**config.mk**
```make
export PLATFORM = asap7
export DESIGN_NAME = div_job_sequencer
export DESIGN_NICKNAME = d
export VERILOG_FILES = /design/src/rtl/div_job_sequencer_pkg.sv /design/src/rtl/div_job_sequencer_timeout.sv /design/src/rtl/div_job_sequencer.sv
export SDC_FILE = /design/constraint.sdc
export NUM_CORES = 1
export LEC_CHECK = 0
export ABC_AREA = 1
export BUFFER_PORTS_ARGS = -buffer_cell BUFx2_ASAP7_75t_R
export CAP_MARGIN = 20
export CORE_MARGIN = 0.5
export CORE_UTILIZATION = 40
export CORNER = BC
export CTS_BUF_LIST = BUFx4_ASAP7_75t_R BUFx8_ASAP7_75t_R
export DETAILED_ROUTE_END_ITERATION = 8
export MAX_ROUTING_LAYER = M5
export SLEW_MARGIN = 40
export SYNTH_ARGS = -nofsm -noshare
export SYNTH_HDL_FRONTEND = slang
export SYNTH_SLANG_ARGS = --single-unit
```
**constraint.sdc**
```tcl
# times in ps, capacitances in fF
create_clock -name clk -period 235 [get_ports clk]
set_input_delay 47 -clock clk [delete_from_list [all_inputs] [get_ports clk]]
set_output_delay 47 -clock clk [all_outputs]
set_load 5 [all_outputs]
```
**src/rtl/div_job_sequencer_pkg.sv**
```systemverilog
// ---------------------------------------------------------------------------
// div_job_sequencer_pkg
// Shared definitions for the divider job sequencer:
//   - default operand width and timeout limit
//   - sequencer state encoding (3-bit)
//   - divide-by-zero quotient pattern (all ones, sliced to WIDTH by users)
// ---------------------------------------------------------------------------
package div_job_sequencer_pkg;

   localparam int DEF_WIDTH   = 6;
   localparam int DEF_TIMEOUT = 31;

   typedef enum logic [2:0] {
      S_IDLE  = 3'd0,
      S_START = 3'd1,
      S_WAIT  = 3'd2,
      S_RESP  = 3'd3,
      S_DRAIN = 3'd4
   } state_e;

   // Wide all-ones word; users take the low WIDTH bits.
   localparam logic [31:0] DZ_QUOTIENT_ALL = 32'hFFFF_FFFF;

endpackage

```
**src/rtl/div_job_sequencer_timeout.sv**
```systemverilog
// ---------------------------------------------------------------------------
// div_timeout_counter
// Counts cycles spent waiting on the divider.
// Ports:
//   clk    : rising-edge clock
//   rst    : synchronous active-high reset, clears the count
//   clr_i  : clear count to zero (priority over en_i)
//   en_i   : increment count by one
//   tc_o   : terminal count; high while the count equals TERMINAL-1, i.e.
//            during the TERMINAL-th enabled cycle after a clear
// ---------------------------------------------------------------------------
module div_timeout_counter
   import div_job_sequencer_pkg::*;
#(
   parameter int TERMINAL = DEF_TIMEOUT
) (
   input  logic clk,
   input  logic rst,
   input  logic clr_i,
   input  logic en_i,
   output logic tc_o
);

   localparam int CW = $clog2(TERMINAL + 1);

   logic [CW-1:0] count_q;
   logic [CW-1:0] count_d;

   always_comb begin
      count_d = count_q;
      if (clr_i) begin
         count_d = '0;
      end else if (en_i) begin
         count_d = count_q + 1'b1;
      end
   end

   always_ff @(posedge clk) begin
      if (rst) begin
         count_q <= '0;
      end else begin
         count_q <= count_d;
      end
   end

   assign tc_o = (count_q == CW'(TERMINAL - 1));

endmodule

```
**src/rtl/div_job_sequencer.sv**
```systemverilog
// ---------------------------------------------------------------------------
// div_job_sequencer
// Front end for a restoring divider: accepts dividend/divisor jobs, issues a
// one-cycle start, waits for Done (or a timeout), and presents the captured
// result with divide-by-zero and timeout flags.
// Ports:
//   clk, rst                  : clock, synchronous active-high reset
//   in_valid/in_ready         : job handshake
//   in_dividend/in_divisor    : job operands
//   div_start                 : one-cycle start pulse to the divider
//   div_dividend/div_divisor  : operands held for the whole job
//   div_done                  : divider Done (high two cycles per job)
//   div_quotient/remainder    : divider results, valid with div_done
//   out_valid/out_ready       : result handshake
//   out_quotient/remainder    : registered result
//   out_dz, out_err           : divide-by-zero and timeout flags
// ---------------------------------------------------------------------------
module div_job_sequencer
   import div_job_sequencer_pkg::*;
#(
   parameter int WIDTH   = DEF_WIDTH,
   parameter int TIMEOUT = DEF_TIMEOUT
) (
   input  logic             clk,
   input  logic             rst,
   input  logic             in_valid,
   output logic             in_ready,
   input  logic [WIDTH-1:0] in_dividend,
   input  logic [WIDTH-1:0] in_divisor,
   output logic             div_start,
   output logic [WIDTH-1:0] div_dividend,
   output logic [WIDTH-1:0] div_divisor,
   input  logic             div_done,
   input  logic [WIDTH-1:0] div_quotient,
   input  logic [WIDTH-1:0] div_remainder,
   output logic             out_valid,
   input  logic             out_ready,
   output logic [WIDTH-1:0] out_quotient,
   output logic [WIDTH-1:0] out_remainder,
   output logic             out_dz,
   output logic             out_err
);

   state_e           state_q, state_d;
   logic [WIDTH-1:0] dividend_q, dividend_d;
   logic [WIDTH-1:0] divisor_q, divisor_d;
   logic [WIDTH-1:0] quot_q, quot_d;
   logic [WIDTH-1:0] rem_q, rem_d;
   logic             dz_q, dz_d;
   logic             err_q, err_d;

   logic             cnt_clr;
   logic             cnt_en;
   logic             cnt_tc;

   div_timeout_counter #(
      .TERMINAL (TIMEOUT)
   ) u_timeout (
      .clk   (clk),
      .rst   (rst),
      .clr_i (cnt_clr),
      .en_i  (cnt_en),
      .tc_o  (cnt_tc)
   );

   always_comb begin
      state_d    = state_q;
      dividend_d = dividend_q;
      divisor_d  = divisor_q;
      quot_d     = quot_q;
      rem_d      = rem_q;
      dz_d       = dz_q;
      err_d      = err_q;
      cnt_clr    = 1'b0;
      cnt_en     = 1'b0;

      case (state_q)
         S_IDLE: begin
            if (in_valid) begin
               if (in_divisor != '0) begin
                  dividend_d = in_dividend;
                  divisor_d  = in_divisor;
                  state_d    = S_START;
               end else begin
                  // Zero divisor is answered locally; the divider never runs.
                  quot_d  = DZ_QUOTIENT_ALL[WIDTH-1:0];
                  rem_d   = in_dividend;
                  dz_d    = 1'b1;
                  err_d   = 1'b0;
                  state_d = S_RESP;
               end
            end
         end

         S_START: begin
            cnt_clr = 1'b1;
            state_d = S_WAIT;
         end

         S_WAIT: begin
            cnt_en = 1'b1;
            if (div_done) begin
               quot_d  = div_quotient;
               rem_d   = div_remainder;
               dz_d    = 1'b0;
               err_d   = 1'b0;
               state_d = S_RESP;
            end else if (cnt_tc) begin
               quot_d  = '0;
               rem_d   = '0;
               dz_d    = 1'b0;
               err_d   = 1'b1;
               state_d = S_RESP;
            end
         end

         S_RESP: begin
            // If Done is still up, its second cycle must not leak into the
            // next job, so wait it out in S_DRAIN.
            if (out_ready) begin
               state_d = div_done ? S_DRAIN : S_IDLE;
            end
         end

         S_DRAIN: begin
            if (!div_done) begin
               state_d = S_IDLE;
            end
         end

         default: begin
            state_d = S_IDLE;
         end
      endcase
   end

   always_ff @(posedge clk) begin
      if (rst) begin
         state_q    <= S_IDLE;
         dividend_q <= '0;
         divisor_q  <= '0;
         quot_q     <= '0;
         rem_q      <= '0;
         dz_q       <= 1'b0;
         err_q      <= 1'b0;
      end else begin
         state_q    <= state_d;
         dividend_q <= dividend_d;
         divisor_q  <= divisor_d;
         quot_q     <= quot_d;
         rem_q      <= rem_d;
         dz_q       <= dz_d;
         err_q      <= err_d;
      end
   end

   assign in_ready      = (state_q == S_IDLE);
   assign out_valid     = (state_q == S_RESP);
   assign div_start     = (state_q == S_START);
   assign div_dividend  = dividend_q;
   assign div_divisor   = divisor_q;
   assign out_quotient  = quot_q;
   assign out_remainder = rem_q;
   assign out_dz        = dz_q;
   assign out_err       = err_q;

endmodule

```
**asap7_excerpts/config.mk**
```make
# Excerpt of asap7/config.mk
# The design's config.mk overrides what is set with ?=.
export DONT_USE_CELLS          = *x1p*_ASAP7* *xp*_ASAP7*
export DONT_USE_CELLS          += SDF* ICG*
export IO_PLACER_H             ?= M4
export IO_PLACER_V             ?= M5
export PLACE_DENSITY ?= 0.60
export MIN_ROUTING_LAYER       ?= M2
export MIN_CLK_ROUTING_LAYER   ?= M4
export MAX_ROUTING_LAYER       ?= M7
```
**asap7_excerpts/tech.lef**
```lef
# Excerpt of asap7/lef/asap7_tech_1x_201209.lef
LAYER M1
  TYPE ROUTING ;
  DIRECTION VERTICAL ;
  PITCH 0.036 ;
  WIDTH 0.018 ;
END M1
LAYER M2
  TYPE ROUTING ;
  DIRECTION HORIZONTAL ;
  WIDTH 0.018 ;
  PITCH 0.045 0.036 ;
END M2
LAYER M3
  TYPE ROUTING ;
  DIRECTION VERTICAL ;
  PITCH 0.036 ;
  WIDTH 0.018 ;
END M3
LAYER M4
  TYPE ROUTING ;
  DIRECTION HORIZONTAL ;
  PITCH 0.048 ;
  WIDTH 0.024 ;
END M4
LAYER M5
  TYPE ROUTING ;
  DIRECTION VERTICAL ;
  PITCH 0.048 ;
  WIDTH 0.024 ;
END M5
LAYER M6
  TYPE ROUTING ;
  DIRECTION HORIZONTAL ;
  PITCH 0.064 ;
  WIDTH 0.032 ;
END M6
LAYER M7
  TYPE ROUTING ;
  DIRECTION VERTICAL ;
  PITCH 0.064 ;
  WIDTH 0.032 ;
  TYPE ROUTING ;
  DIRECTION VERTICAL ;
END M7
# Excerpt of asap7/lef/asap7sc7p5t_28_R_1x_220121a.lef
SITE asap7sc7p5t
  CLASS CORE ;
  SIZE 0.054 BY 0.270 ;
END asap7sc7p5t
```
**asap7_excerpts/setRC.tcl**
```tcl
# Excerpt of asap7/setRC.tcl
# kohm/um and fF/um, for estimates until the routed wires are extracted.
set_layer_rc -layer M2 -resistance 4.62311E-02 -capacitance 1.84542E-01
set_layer_rc -layer M3 -resistance 3.63251E-02 -capacitance 1.53955E-01
set_layer_rc -layer M4 -resistance 2.03083E-02 -capacitance 1.89434E-01
set_layer_rc -layer M5 -resistance 1.93005E-02 -capacitance 1.71593E-01
set_layer_rc -layer M6 -resistance 1.18619E-02 -capacitance 1.76146E-01
set_layer_rc -layer M7 -resistance 1.25311E-02 -capacitance 1.47030E-01
set_wire_rc -signal -resistance 3.23151E-02 -capacitance 1.73323E-01
set_wire_rc -clock -resistance 5.13971E-02 -capacitance 1.44549E-01
```
**asap7_excerpts/cells.lib**
```liberty
/* An excerpt, not the whole library; the values are those that the flow read. Cells: for some kinds
   of gate, the type with the most instances after synthesis of the first run. Some cells of the
   worst setup path after synthesis of the first run are included. Delay tables are given for some
   arcs of that path, cut to the rows and columns near its slews and loads. Further tables are
   examples, with their first few index points only. All files have the units and conditions of the
   first. Everything else is left out. */
/* asap7/lib/NLDM/asap7sc7p5t_AO_RVT_FF_nldm_211120.lib.gz */
library (asap7sc7p5t_AO_RVT_FF_nldm_211120) {
  delay_model : table_lookup;
  capacitive_load_unit (1,ff);
  leakage_power_unit : "1pW";
  time_unit : "1ps";
  voltage_unit : "1V";
  nom_temperature : 0;
  nom_voltage : 0.77;
  operating_conditions (PVT_0P77V_0C) {
    process : 1;
    temperature : 0;
    voltage : 0.77;
  }
  lu_table_template (delay_template_7x7_x1) {
    variable_1 : input_net_transition;
    variable_2 : total_output_net_capacitance;
  }
  power_lut_template (power_template_7x7_x1) {
    variable_1 : input_transition_time;
    variable_2 : total_output_net_capacitance;
  }
  cell (AOI21x1_ASAP7_75t_R) {
    area : 0.11664;
    leakage_power () {
      value : 80.7926;
    }
    pin (Y) {
      direction : output;
      function : "(!A1 * !B) + (!A2 * !B)";
      max_capacitance : 23.04;
      timing () {
        related_pin : "A2";
        timing_sense : negative_unate;
        timing_type : combinational;
        cell_fall (delay_template_7x7_x1) {
          index_1 ("10, 20");
          index_2 ("0.36, 0.72, 1.44");
          values ( \
            "6.09042, 6.92913, 8.51255", \
            "7.27869, 8.257, 10.0469" \
          );
        }
      }
      internal_power () {
        related_pin : "B";
        when : "(!A1 * !A2)";
        rise_power (power_template_7x7_x1) {
          index_1 ("5, 10");
          index_2 ("0.36, 0.72");
          values ( \
            "0.3248, 0.329582", \
            "0.319334, 0.321987" \
          );
        }
      }
    }
    pin (A1) {
      direction : input;
      capacitance : 1.23979;
    }
    pin (A2) {
      direction : input;
      capacitance : 1.08977;
    }
    pin (B) {
      direction : input;
      capacitance : 1.24162;
    }
  }
}
/* asap7/lib/NLDM/asap7sc7p5t_INVBUF_RVT_FF_nldm_220122.lib.gz */
library (asap7sc7p5t_INVBUF_RVT_FF_nldm_211120) {
  lu_table_template (delay_template_7x7_x1) {
    variable_1 : input_net_transition;
    variable_2 : total_output_net_capacitance;
  }
  cell (BUFx6f_ASAP7_75t_R) {
    area : 0.1458;
    pin (Y) {
      direction : output;
      function : "A";
      max_capacitance : 184.32;
      timing () {
        related_pin : "A";
        timing_sense : positive_unate;
        timing_type : combinational;
        cell_fall (delay_template_7x7_x1) {
          index_1 ("10, 20");
          index_2 ("2.88, 5.76, 11.52, 23.04");
          values ( \
            "13.3651, 14.9841, 17.745, 22.5971", \
            "16.4406, 18.0847, 20.795, 25.6444" \
          );
        }
      }
    }
    pin (A) {
      direction : input;
      capacitance : 1.33316;
    }
  }
  cell (INVx1_ASAP7_75t_R) {
    area : 0.04374;
    leakage_power () {
      value : 32.6162;
    }
    pin (Y) {
      direction : output;
      function : "!A";
      max_capacitance : 46.08;
    }
    pin (A) {
      direction : input;
      capacitance : 0.683716;
    }
  }
}
/* asap7/lib/NLDM/asap7sc7p5t_SIMPLE_RVT_FF_nldm_211120.lib.gz */
library (asap7sc7p5t_SIMPLE_RVT_FF_nldm_250407) {
  lu_table_template (delay_template_7x7) {
    variable_1 : input_net_transition;
    variable_2 : total_output_net_capacitance;
  }
  cell (AND2x2_ASAP7_75t_R) {
    area : 0.08748;
    pin (Y) {
      direction : output;
      function : "(A * B)";
      max_capacitance : 92.16;
      timing () {
        related_pin : "A";
        timing_sense : positive_unate;
        timing_type : combinational;
        cell_fall (delay_template_7x7) {
          index_1 ("5, 10, 20, 40");
          index_2 ("1.44, 2.88, 5.76");
          values ( \
            "14.7889, 17.0451, 20.8803", \
            "16.4898, 18.7461, 22.5859", \
            "19.8157, 22.0731, 25.917", \
            "25.0816, 27.4386, 31.3662" \
          );
        }
      }
    }
    pin (A) {
      direction : input;
      capacitance : 0.565527;
    }
    pin (B) {
      direction : input;
      capacitance : 0.577011;
    }
  }
  cell (NAND2x1_ASAP7_75t_R) {
    area : 0.08748;
    pin (Y) {
      direction : output;
      function : "(!A) + (!B)";
      max_capacitance : 46.08;
      timing () {
        related_pin : "B";
        timing_sense : negative_unate;
        timing_type : combinational;
        cell_rise (delay_template_7x7) {
          index_1 ("10, 20, 40");
          index_2 ("0.72, 1.44");
          values ( \
            "7.80387, 9.91639", \
            "10.0462, 12.84", \
            "13.3297, 16.99" \
          );
        }
      }
    }
    pin (A) {
      direction : input;
      capacitance : 1.07898;
    }
    pin (B) {
      direction : input;
      capacitance : 1.08055;
    }
  }
  cell (NOR2x1_ASAP7_75t_R) {
    area : 0.08748;
    pin (Y) {
      direction : output;
      function : "(!A * !B)";
      max_capacitance : 46.08;
      timing () {
        related_pin : "B";
        timing_sense : negative_unate;
        timing_type : combinational;
        cell_fall (delay_template_7x7) {
          index_1 ("20, 40");
          index_2 ("2.88, 5.76");
          values ( \
            "15.6103, 22.5113", \
            "20.0074, 28.5541" \
          );
        }
      }
    }
    pin (A) {
      direction : input;
      capacitance : 1.08944;
    }
    pin (B) {
      direction : input;
      capacitance : 1.10419;
    }
  }
}
/* asap7/lib/NLDM/asap7sc7p5t_SEQ_RVT_FF_nldm_220123.lib */
library (asap7sc7p5t_SEQ_RVT_FF_nldm_220123) {
  lu_table_template (delay_template_7x7) {
    variable_1 : input_net_transition;
    variable_2 : total_output_net_capacitance;
  }
  power_lut_template (passive_power_template_7x1) {
    variable_1 : input_transition_time;
  }
  cell (DFFHQNx1_ASAP7_75t_R) {
    area : 0.2916;
    leakage_power () {
      value : 150.698;
    }
    pin (QN) {
      direction : output;
      function : "IQN";
      max_capacitance : 46.08;
      timing () {
        related_pin : "CLK";
        timing_sense : non_unate;
        timing_type : rising_edge;
        cell_fall (delay_template_7x7) {
          index_1 ("5, 10, 20");
          index_2 ("5.76, 11.52, 23.04");
          values ( \
            "50.4255, 65.2031, 92.4605", \
            "51.954, 66.7169, 93.9906", \
            "54.6668, 69.46, 96.7046" \
          );
        }
      }
    }
    pin (CLK) {
      direction : input;
      capacitance : 0.52201;
      internal_power () {
        when : "(!D * !QN)";
        fall_power (passive_power_template_7x1) {
          index_1 ("5, 10, 20");
          values ( \
            "0.729938, 0.724046, 0.718802" \
          );
        }
      }
    }
    pin (D) {
      direction : input;
      capacitance : 0.62135;
    }
    ff (IQN,IQNN) {
      clocked_on : "CLK";
      next_state : "!D";
    }
  }
}
```
# ---- Cells and area after synthesis of the first run, for the excerpt's cell types
# cell_type n total_area_um2
set synth_cell_usage {}
lappend synth_cell_usage {INVx1 38 1.662}
lappend synth_cell_usage {DFFHQNx1 34 9.914}
lappend synth_cell_usage {AOI21x1 34 3.966}
lappend synth_cell_usage {NAND2x1 30 2.624}
lappend synth_cell_usage {NOR2x1 15 1.312}
lappend synth_cell_usage {BUFx6f 3 0.437}
lappend synth_cell_usage {AND2x2 3 0.262}
lappend synth_cell_usage {{other types (16)} 102 11.751}
lappend synth_cell_usage {total 259 31.930}

# ---- Cell delays on the worst setup path before layout of the first run
# Ideal clock, no wire load.
dict set report synth_launch {
  kind {flip-flop to flip-flop}
  launch_clock_arrival_ps 0.0
}
# cell_type arc edges input_transition_ps fanout load_fF arc_delay_ps out_arrival_ps
set synth_arcs {}
lappend synth_arcs {DFFHQNx1 {CLK to QN} {rise to fall} 0.0 5 6.08 49.7 49.7}
lappend synth_arcs {NAND2x2 {A to Y} {fall to rise} 39.7 3 5.93 25.0 74.7}
lappend synth_arcs {NOR2x1 {B to Y} {rise to fall} 29.5 2 5.55 24.8 99.6}
lappend synth_arcs {AND2x2 {A to Y} {fall to fall} 35.1 4 2.35 25.3 124.8}
lappend synth_arcs {AND2x2 {A to Y} {fall to fall} 10.2 3 3.49 19.6 144.5}
lappend synth_arcs {BUFx6f {A to Y} {fall to fall} 12.5 10 10.81 18.2 162.6}
lappend synth_arcs {NAND2x1 {B to Y} {fall to rise} 12.6 1 1.09 9.6 172.2}
lappend synth_arcs {AOI21x1 {A2 to Y} {rise to fall} 10.9 1 0.62 6.8 179.0}
dict set report synth_capture {
  t_arrival_ps 179.0
  required_time_ps 223.4
  path_slack_ps 44.3
}

==> results.json, run 1 <==
{
  "rsz0062_at_grt": "false",
  "die_width_um": 9.93,
  "instances_no_fill": 378,
  "cap_violations": 0,
  "place_inst": 370,
  "firstDrtPassIters": 2,
  "die_area_sq_um": 98.7,
  "cts-resized-gates": 0,
  "post-route-period-util_pct": 96.6,
  "worstMarginPinSlew_ps": 103,
  "n_antenna_cell": 0,
  "startpoint_type": "register",
  "grt_max_degree": 22,
  "slew_viol_final": 0,
  "critPathCaptureType": "primary output",
  "cp.required_ps": 188,
  "synthArstFlopShare_pct": 0,
  "finalHoldViolCount": 0,
  "ys.flop_type": "DFFHQNx1",
  "drc": 0,
  "start_util_pct": 41.7,
  "tns_ps": 0,
  "synth_nets": 288,
  "ff2ff_setup_slack_ps": 32,
  "drive_gt1_share_pct": 28.3,
  "hp-class": "in2reg",
  "nNetsFinal": 342,
  "worst_ep_arrival_time_ps": 180,
  "p_per_area_nw_per_um2": 20300,
  "clock-sinks": 34,
  "synth.cell_area_sq_um": 31.9,
  "final_core_util_pct": 49.3,
  "gp_congestion": 0.564,
  "root_buffer": "BUFx4",
  "max-vdd-ir-drop_uv": 4380,
  "routed_wl_um": 548,
  "cts_setup_buffers": 0,
  "io_pins": 58,
  "fin_skew_ps": 1.95,
  "cp_max_fo": 5,
  "synth_seq_cells": 34,
  "clkLatencyLatePin_ps": 41,
  "overflow": 0,
  "routed-via-count": 2161,
  "nFillCells": 417,
  "core-area_sq_um": 76.5,
  "die-height_um": 9.93,
  "maxSlewHeadroom_pct": 67.9,
  "dpl-instance-area_sq_um": 36.9,
  "setup-violations-final": 0,
  "yosys_warnings": 1,
  "period_needed_ps": 227,
  "wire_per_inst_um": 1.45,
  "drtIter0Drc": 27,
  "grt_first_pass_wirelength_um": 915,
  "cts_tree": "built",
  "ys_seq_area_share_pct": 31.1,
  "path_clk_slew_ps": 17,
  "yosysTopAreaCell": "DFFHQNx1",
  "path_class": "reg2out",
  "portBuffers": 57,
  "synth_commonest_cells": "38 x INVx1, 34 x AOI21x1, 34 x DFFHQNx1",
  "synth_top_area_share_pct": 31.1,
  "synth_most_common_cell": "INVx1",
  "grt_usage_pct": 9.41,
  "h-tree-depth": 2,
  "stdcell_area_sq_um": 37.7,
  "vias_per_cell": 5.72,
  "synth_cell_types": 23,
  "syn_avg_cell_area_sq_um": 0.123,
  "drtAntennaViolNets": 0,
  "clockBufferDepth": 2,
  "leakagePower_nw": 22.2,
  "timing.fmax_mhz": 4400,
  "syn_inst": 259,
  "area_growth_pct": 18.2,
  "yosys-top-cells-area": "DFFHQNx1 31%, AOI21x1 12%, OAI21x1 10%",
  "grt_pass1_vias": 2159,
  "hold_buffers": 0,
  "placementRows": 32,
  "outcome": "finished, final reports clean",
  "cts_made_buffers": 5,
  "dpl.hpwl_um": 436
}
==> final cells by class <==
type                            instances  area (sq um)  share of cell area, %
Timing Repair Buffer                   66          5.12                   13.6
Multi-Input combinational cell        165          18.2                   48.1
Clock buffer                            6         0.685                   1.82
Clock inverter                          2         0.146                  0.386
Sequential cell                        34          9.91                   26.3
Tap cell                               64          1.87                   4.95
Inverter                               41          1.85                   4.91
==> metrics by stage <==
step / worst slack (ps) / power [mW] / hold WS [ps]
6_report: 7.94 / 0.766 / 21.1
5_1_grt: 0.622 / 0.790 / 19.8
4_1_cts: 6.26 / 0.771 / 20.7
3_5_place_dp: 36.6 / 0.623 / 43.5
3_3_place_gp: 39.2 / 0.622 / 43.2
2_1_floorplan: 44.3 / 0.580 / 44.4
==> final timing paths <==
check             cells past startpoint               end       startpoint
setup / recovery                      3         out_valid       state_q[1]
hold / removal                        3    div_divisor[3]    in_divisor[3]
setup reg to reg                      6  out_remainder[4]       state_q[2]
hold reg to reg                       3   out_quotient[4]  out_quotient[4]
==> sequential cells by signal, indices dropped and copies added (netlist names) <==
name	flops
out_err	1
out_dz	1
u_timeout.count_q	5
out_quotient	6
div_dividend	6
div_divisor	6
state_q	3
out_remainder	6
==> layer usage <==
layer / wire [um] / track usage [%] / part of all wire (%) / vias up
M1: - / - / - / 937
M2: 233 / 16.5 / 43 / 1096
M3: 257 / 13.7 / 47 / 86
M4: 29 / 2.15 / 5.3 / 42
M5: 28 / 3.14 / 5.1 / 0
M6: 0 / - / 0 / 0
M7: 0 / - / 0 / -
==> layout by cell type, fill, tap and decap left out <==
cell / n
INVx1: 38
NAND2x1: 30
OA21x2: 4
OR4x1: 1
BUFx6f: 3
NOR3x2: 1
AND2x2: 3
OAI21x1: 28
INVx4: 1
NAND2x2: 2
NOR2x2: 1
NOR3x1: 3
BUFx4: 5
NOR2x1: 15
XOR2x2: 1
INVx3: 1
NAND3x1: 16
AO21x1: 20
DFFHQNx1: 34
BUFx8: 1
BUFx3: 6
BUFx2: 57
INVx2: 3
AND3x1: 6
AOI21x1: 34
==> kinds of logic (layout without fill, tap and decap cells) <==
logic type	count (synthesis)	count (layout)	share of synthesized area [%]
flops	34	34	31.1
compound gates	86	86	29.4
simple gates	78	78	26.9
buf+inv	60	115	12.1
xor+xnor	1	1	0.502
==> critical path: stages, from the launching register on <==
cell and delay, ps:
DFFHQNx1 54, INVx2 25, AND3x1 33, BUFx2 24
==> power by group <==
group | switching [mW] | internal [mW] | total [mW] | leakage (nW)
registers | 0.0165 | 0.260 | 0.276 | 5.57
clock network | 0.0795 | 0.0740 | 0.153 | 0.631
logic | 0.226 | 0.110 | 0.336 | 16.0
total | 0.322 | 0.444 | 0.766 | 22.2
(Power assumes the default switching activity.)
==> run 2: changes to the inputs <==
--- a/config.mk
+++ b/config.mk
@@ -14,6 +14,7 @@
 export CTS_BUF_LIST = BUFx4_ASAP7_75t_R BUFx8_ASAP7_75t_R
 export DETAILED_ROUTE_END_ITERATION = 8
 export MAX_ROUTING_LAYER = M5
+export PLACE_DENSITY_LB_ADDON = 0.12
 export SLEW_MARGIN = 40
 export SYNTH_ARGS = -nofsm -noshare
 export SYNTH_HDL_FRONTEND = slang
==> results.json, run 2 (synthesized netlist as in run 1, its figures left out) <==
{
  "outcome": "finished, final reports clean",
  "p_sw_mw": 0.319,
  "final_core_util_pct": 49.6,
  "grt_pass1_vias": 2193,
  "max-vdd-ir-drop_uv": 4270,
  "core-area_sq_um": 76.5,
  "h-tree-depth": 2,
  "final_common_cell": "BUFx2",
  "area_growth_pct": 18.9,
  "seqPwrFrac_pct": 35.8,
  "cp.required_ps": 188,
  "slowest_stage": "DFFHQNx1",
  "critPathCaptureType": "primary output",
  "firstDrtPassIters": 2,
  "placementRows": 32,
  "fin_skew_ps": 2.01,
  "nNetsFinal": 345,
  "slowest_delay_ps": 50,
  "final_cell_mix": "57 x BUFx2, 38 x INVx1, 34 x AOI21x1, 34 x DFFHQNx1, 30 x NAND2x1",
  "clkLatencyLatePin_ps": 41,
  "slew_viol_final": 0,
  "root_buffer": "BUFx4",
  "rsz0062_at_grt": "false",
  "p_int_mw": 0.451,
  "vias_per_cell": 5.77,
  "drive_gt1_share_pct": 29.0,
  "drc": 0,
  "hold_buffers": 0,
  "startpoint_type": "register",
  "worst_ep_arrival_time_ps": 172,
  "cap_violations": 0,
  "clockBufferDepth": 2,
  "portBuffers": 57,
  "wire_per_inst_um": 1.48,
  "cts_setup_buffers": 0,
  "nFillCells": 446,
  "overflow": 0,
  "maxSlewHeadroom_pct": 78.0,
  "instances_no_fill": 381,
  "cts_tree": "built",
  "finalHoldViolCount": 0,
  "stdcell_area_sq_um": 38.0,
  "timing.fmax_mhz": 4570,
  "cts_made_buffers": 5,
  "start_util_pct": 41.7,
  "die_width_um": 9.93,
  "grt_usage_pct": 9.83,
  "n_antenna_cell": 0,
  "total_power_mw": 0.770,
  "grt_max_degree": 17,
  "leakagePower_nw": 22.3,
  "ff2ff_setup_slack_ps": 28,
  "tns_ps": 0,
  "hp-class": "in2reg",
  "path_clk_slew_ps": 17,
  "dpl-instance-area_sq_um": 37.1,
  "post-route-period-util_pct": 93.1,
  "place_inst": 373,
  "worstMarginPinSlew_ps": 70.5,
  "die-height_um": 9.93,
  "cts-resized-gates": 0,
  "drtAntennaViolNets": 0,
  "setup-violations-final": 0,
  "routed_wl_um": 564,
  "cp_max_fo": 5,
  "clock-sinks": 34,
  "grt_first_pass_wirelength_um": 959,
  "period_needed_ps": 219,
  "io_pins": 58,
  "path_class": "reg2out",
  "dpl.hpwl_um": 453,
  "p_per_area_nw_per_um2": 20300,
  "gp_congestion": 0.579,
  "die_area_sq_um": 98.7,
  "pwr-share-clk_pct": 20.5,
  "routed-via-count": 2198,
  "power_frac_comb_pct": 43.7,
  "crit_path_cell_trace": "INVx2, AND3x1, BUFx2",
  "drtIter0Drc": 29,
  "switching_share_pct": 41.5
}
-- run 2: metrics by stage --
stage / hold slack [ps] / worst slack (ps)
4_1_cts: 20.7 / 15.4
3_3_place_gp: 43.1 / 28.9
6_report: 21.3 / 16.2
2_1_floorplan: 44.4 / 44.3
3_5_place_dp: 43.5 / 27.6
5_1_grt: 20.2 / 10.4
-- run 2: metal layers --
metal	GRT usage (%)	wire, um
M3	14.4	260
M7	-	0
M2	17.1	248
M6	-	0
M5	2.76	25
M4	2.69	31
-- run 2: power by group through the flow --
stage	clock network [mW]	logic [mW]	registers, mW
detailed placement	0	0.340	0.283
global route	0.167	0.353	0.276
CTS	0.160	0.341	0.276
global placement	0	0.340	0.284
floorplan	0	0.298	0.283
finish	0.158	0.337	0.275
-- run 2: final timing paths --
check                      from               end  depth (start not counted)
setup reg to reg     state_q[2]  out_remainder[2]                          7
setup / recovery     state_q[1]         out_valid                          3
hold / removal    in_divisor[3]    div_divisor[3]                          3
hold reg to reg         out_err           out_err                          3
-- run 2: final cells by class --
type / instances / area, sq um / area share, %
Clock buffer: 7 / 0.787 / 2.07
Clock inverter: 1 / 0.0583 / 0.154
Inverter: 41 / 1.85 / 4.88
Multi-Input combinational cell: 165 / 18.2 / 47.8
Sequential cell: 34 / 9.91 / 26.1
Tap cell: 64 / 1.87 / 4.92
Timing Repair Buffer: 69 / 5.32 / 14.0
-- run 2: critical path: cells and delay by family (launching register included) --
family        cells  cell delay (ps)
flops             1               50
simple gates      1               32
buf+inv           2               48
==> run 3: changes to the inputs <==
--- a/config.mk
+++ b/config.mk
@@ -5,7 +5,6 @@
 export SDC_FILE = /design/constraint.sdc
 export NUM_CORES = 1
 export LEC_CHECK = 0
-export ABC_AREA = 1
 export BUFFER_PORTS_ARGS = -buffer_cell BUFx2_ASAP7_75t_R
 export CAP_MARGIN = 20
 export CORE_MARGIN = 0.5
@@ -15,6 +14,7 @@
 export DETAILED_ROUTE_END_ITERATION = 8
 export MAX_ROUTING_LAYER = M5
 export PLACE_DENSITY_LB_ADDON = 0.12
+export SKIP_LAST_GASP = 1
 export SLEW_MARGIN = 40
 export SYNTH_ARGS = -nofsm -noshare
 export SYNTH_HDL_FRONTEND = slang
==> results.json, run 3 <==
{
  "tns_ps": 0,
  "syn_inst": 191,
  "synth_nets": 220,
  "clock-sinks": 34,
  "period_needed_ps": 224,
  "slowest_stage": "DFFHQNx1",
  "root_buffer": "BUFx4",
  "fin_skew_ps": 1.97,
  "h-tree-depth": 2,
  "timing.fmax_mhz": 4470,
  "maxSlewHeadroom_pct": 70.5,
  "drtAntennaViolNets": 0,
  "timing.rr.end": "out_err",
  "synth_comb_area_leader": "compound AO/OA/AOI/OAI gates",
  "synth_top_area_share_pct": 40.1,
  "firstDrtPassIters": 2,
  "p_per_area_nw_per_um2": 23000,
  "finalHoldViolCount": 0,
  "drc": 0,
  "crit_start": "state_q[1]",
  "drtIter0Drc": 35,
  "min_from": "div_quotient[5]",
  "hp-class": "in2reg",
  "outcome": "finished, final reports clean",
  "vias_per_cell": 6.32,
  "reg2reg_depth": 5,
  "slew_viol_final": 0,
  "cp.required_ps": 188,
  "path_clk_slew_ps": 15,
  "total_power_mw": 0.705,
  "routed-via-count": 1921,
  "portBuffers": 57,
  "setup-violations-final": 0,
  "overflow": 0,
  "dr_wl_m4_um": 35,
  "finalWorstSetupSlack_ps": 11.1,
  "routed_wl_um": 473,
  "synth_compound_gate_area_share_pct": 27.8,
  "highest_layer": "M5",
  "final_cell_mix": "57 x BUFx2, 34 x DFFHQNx1, 33 x INVx1, 20 x AO21x1, 13 x OA211x2",
  "drive_gt1_share_pct": 44.4,
  "synth_most_common_cell": "DFFHQNx1",
  "preCtsSetupSlack_ps": 21.8,
  "synthAdderAreaFrac_pct": 0,
  "die-height_um": 8.86,
  "cp_max_fo": 10,
  "die_width_um": 8.86,
  "clkLatencyLatePin_ps": 40,
  "die_area_sq_um": 78.5,
  "worst_ep_arrival_time_ps": 177,
  "rsz0062_at_grt": "false",
  "instances_no_fill": 304,
  "max-vdd-ir-drop_uv": 3830,
  "cap_violations": 0,
  "dpl.hpwl_um": 357,
  "startpoint_type": "register",
  "yosys.area_share.xor_xnor_pct": 1.30,
  "cts-resized-gates": 0,
  "synth_commonest_cells": "34 x DFFHQNx1, 33 x INVx1, 20 x AO21x1",
  "yosysTopAreaCell": "DFFHQNx1",
  "start_util_pct": 42.1,
  "critPathCaptureType": "primary output",
  "yosys_warnings": 1,
  "hold_end": "out_quotient[5]",
  "io_pins": 58,
  "grt_usage_pct": 10.2,
  "synth_seq_cells": 34,
  "ff2ff_setup_slack_ps": 41,
  "n_antenna_cell": 0,
  "area_growth_pct": 24.1,
  "leakagePower_nw": 17.7,
  "synth.cell_area_sq_um": 24.7,
  "place_inst": 296,
  "wl_m3_um": 218,
  "cts_made_buffers": 5,
  "slowest_delay_ps": 62,
  "core-area_sq_um": 58.8,
  "grt_first_pass_wirelength_um": 775,
  "ys_seq_area_share_pct": 40.1,
  "gp_congestion": 0.517,
  "final_common_cell": "BUFx2",
  "synthArstFlopShare_pct": 0,
  "cts_tree": "built",
  "hold_depth": 3,
  "worstMarginPinSlew_ps": 94.4,
  "grt_max_degree": 22,
  "clockBufferDepth": 2,
  "path_class": "reg2out",
  "yosys-top-cells-area": "DFFHQNx1 40%, AO21x1 7.1%, AOI221x1 6.6%",
  "ys.flop_type": "DFFHQNx1",
  "hold_buffers": 0,
  "hold_ws_ps": 22.5,
  "crit_path_cell_trace": "INVx3, AND3x1, BUFx2",
  "nNetsFinal": 276,
  "cts_setup_buffers": 0,
  "synthSimpleGateAreaFrac_pct": 19.8,
  "placementRows": 28,
  "nFillCells": 354,
  "post-route-period-util_pct": 95.3,
  "syn_avg_cell_area_sq_um": 0.129,
  "synth_cell_types": 31,
  "drt-m2-wl_um": 187,
  "rr_startpoint": "state_q[1]",
  "wire_per_inst_um": 1.56,
  "grt_pass1_vias": 1859
}
==> run 3: worst max-delay path by stage <==
stage,slack (ps),cells after the start,endpoint
after floorplan,52,6,out_remainder[1]
after global placement,23,6,out_err
after detailed placement,22,6,out_err
after CTS,11,3,out_valid
after global routing,5,3,out_valid
final,11,3,out_valid
==> run 3: where the power goes <==
part	leakage [nW]	internal [mW]	switching (mW)	total (mW)
Clock	0.641	0.0812	0.0713	0.152
Combinational	11.5	0.115	0.151	0.266
Sequential	5.55	0.268	0.0179	0.286
Total	17.7	0.464	0.240	0.705
==> run 3: routing by layer <==
| layer | track usage (%) | up-vias |
|---|---|---|
| M2 | 18.5 | 975 |
| M5 | 3.81 | 0 |
| M7 | - | - |
| M4 | 2.70 | 46 |
| M1 | - | 782 |
| M3 | 13.9 | 118 |
| M6 | - | 0 |
==> run 3: per-stage QoR <==
stage                     utilization (%)  cell area, sq um
final                                52.2              30.7
after global routing                 52.2              30.7
after CTS                            52.2              30.7
after detailed placement             50.7              29.8
after global placement               50.7              29.8
after floorplan                         -              24.7
==> run 3: final cells by class <==
class | count | area [sq um] | share of cell area [%]
clock buffer | 7 | 0.787 | 2.57
clock inverter | 1 | 0.0583 | 0.190
inverter | 34 | 1.52 | 4.94
multi-input combinational | 109 | 12.1 | 39.4
sequential | 34 | 9.91 | 32.3
tap | 56 | 1.63 | 5.32
timing repair buffer | 63 | 4.68 | 15.3
==> run 3: logic make-up (layout without fill, tap and decap cells) <==
logic type             Yosys count  count (layout)
AO/OA/AOI/OAI                   58              58
flip-flops                      34              34
XOR/XNOR                         2               2
buffers and inverters           48             105
AND/OR/NAND/NOR                 49              49
==> run 3: worst max-delay path: cells and delay by family (launching register included) <==
| family | cells | cell delay, ps |
|---|---|---|
| flip-flops | 1 | 62 |
| AND/OR/NAND/NOR | 1 | 29 |
| buffers and inverters | 2 | 45 |
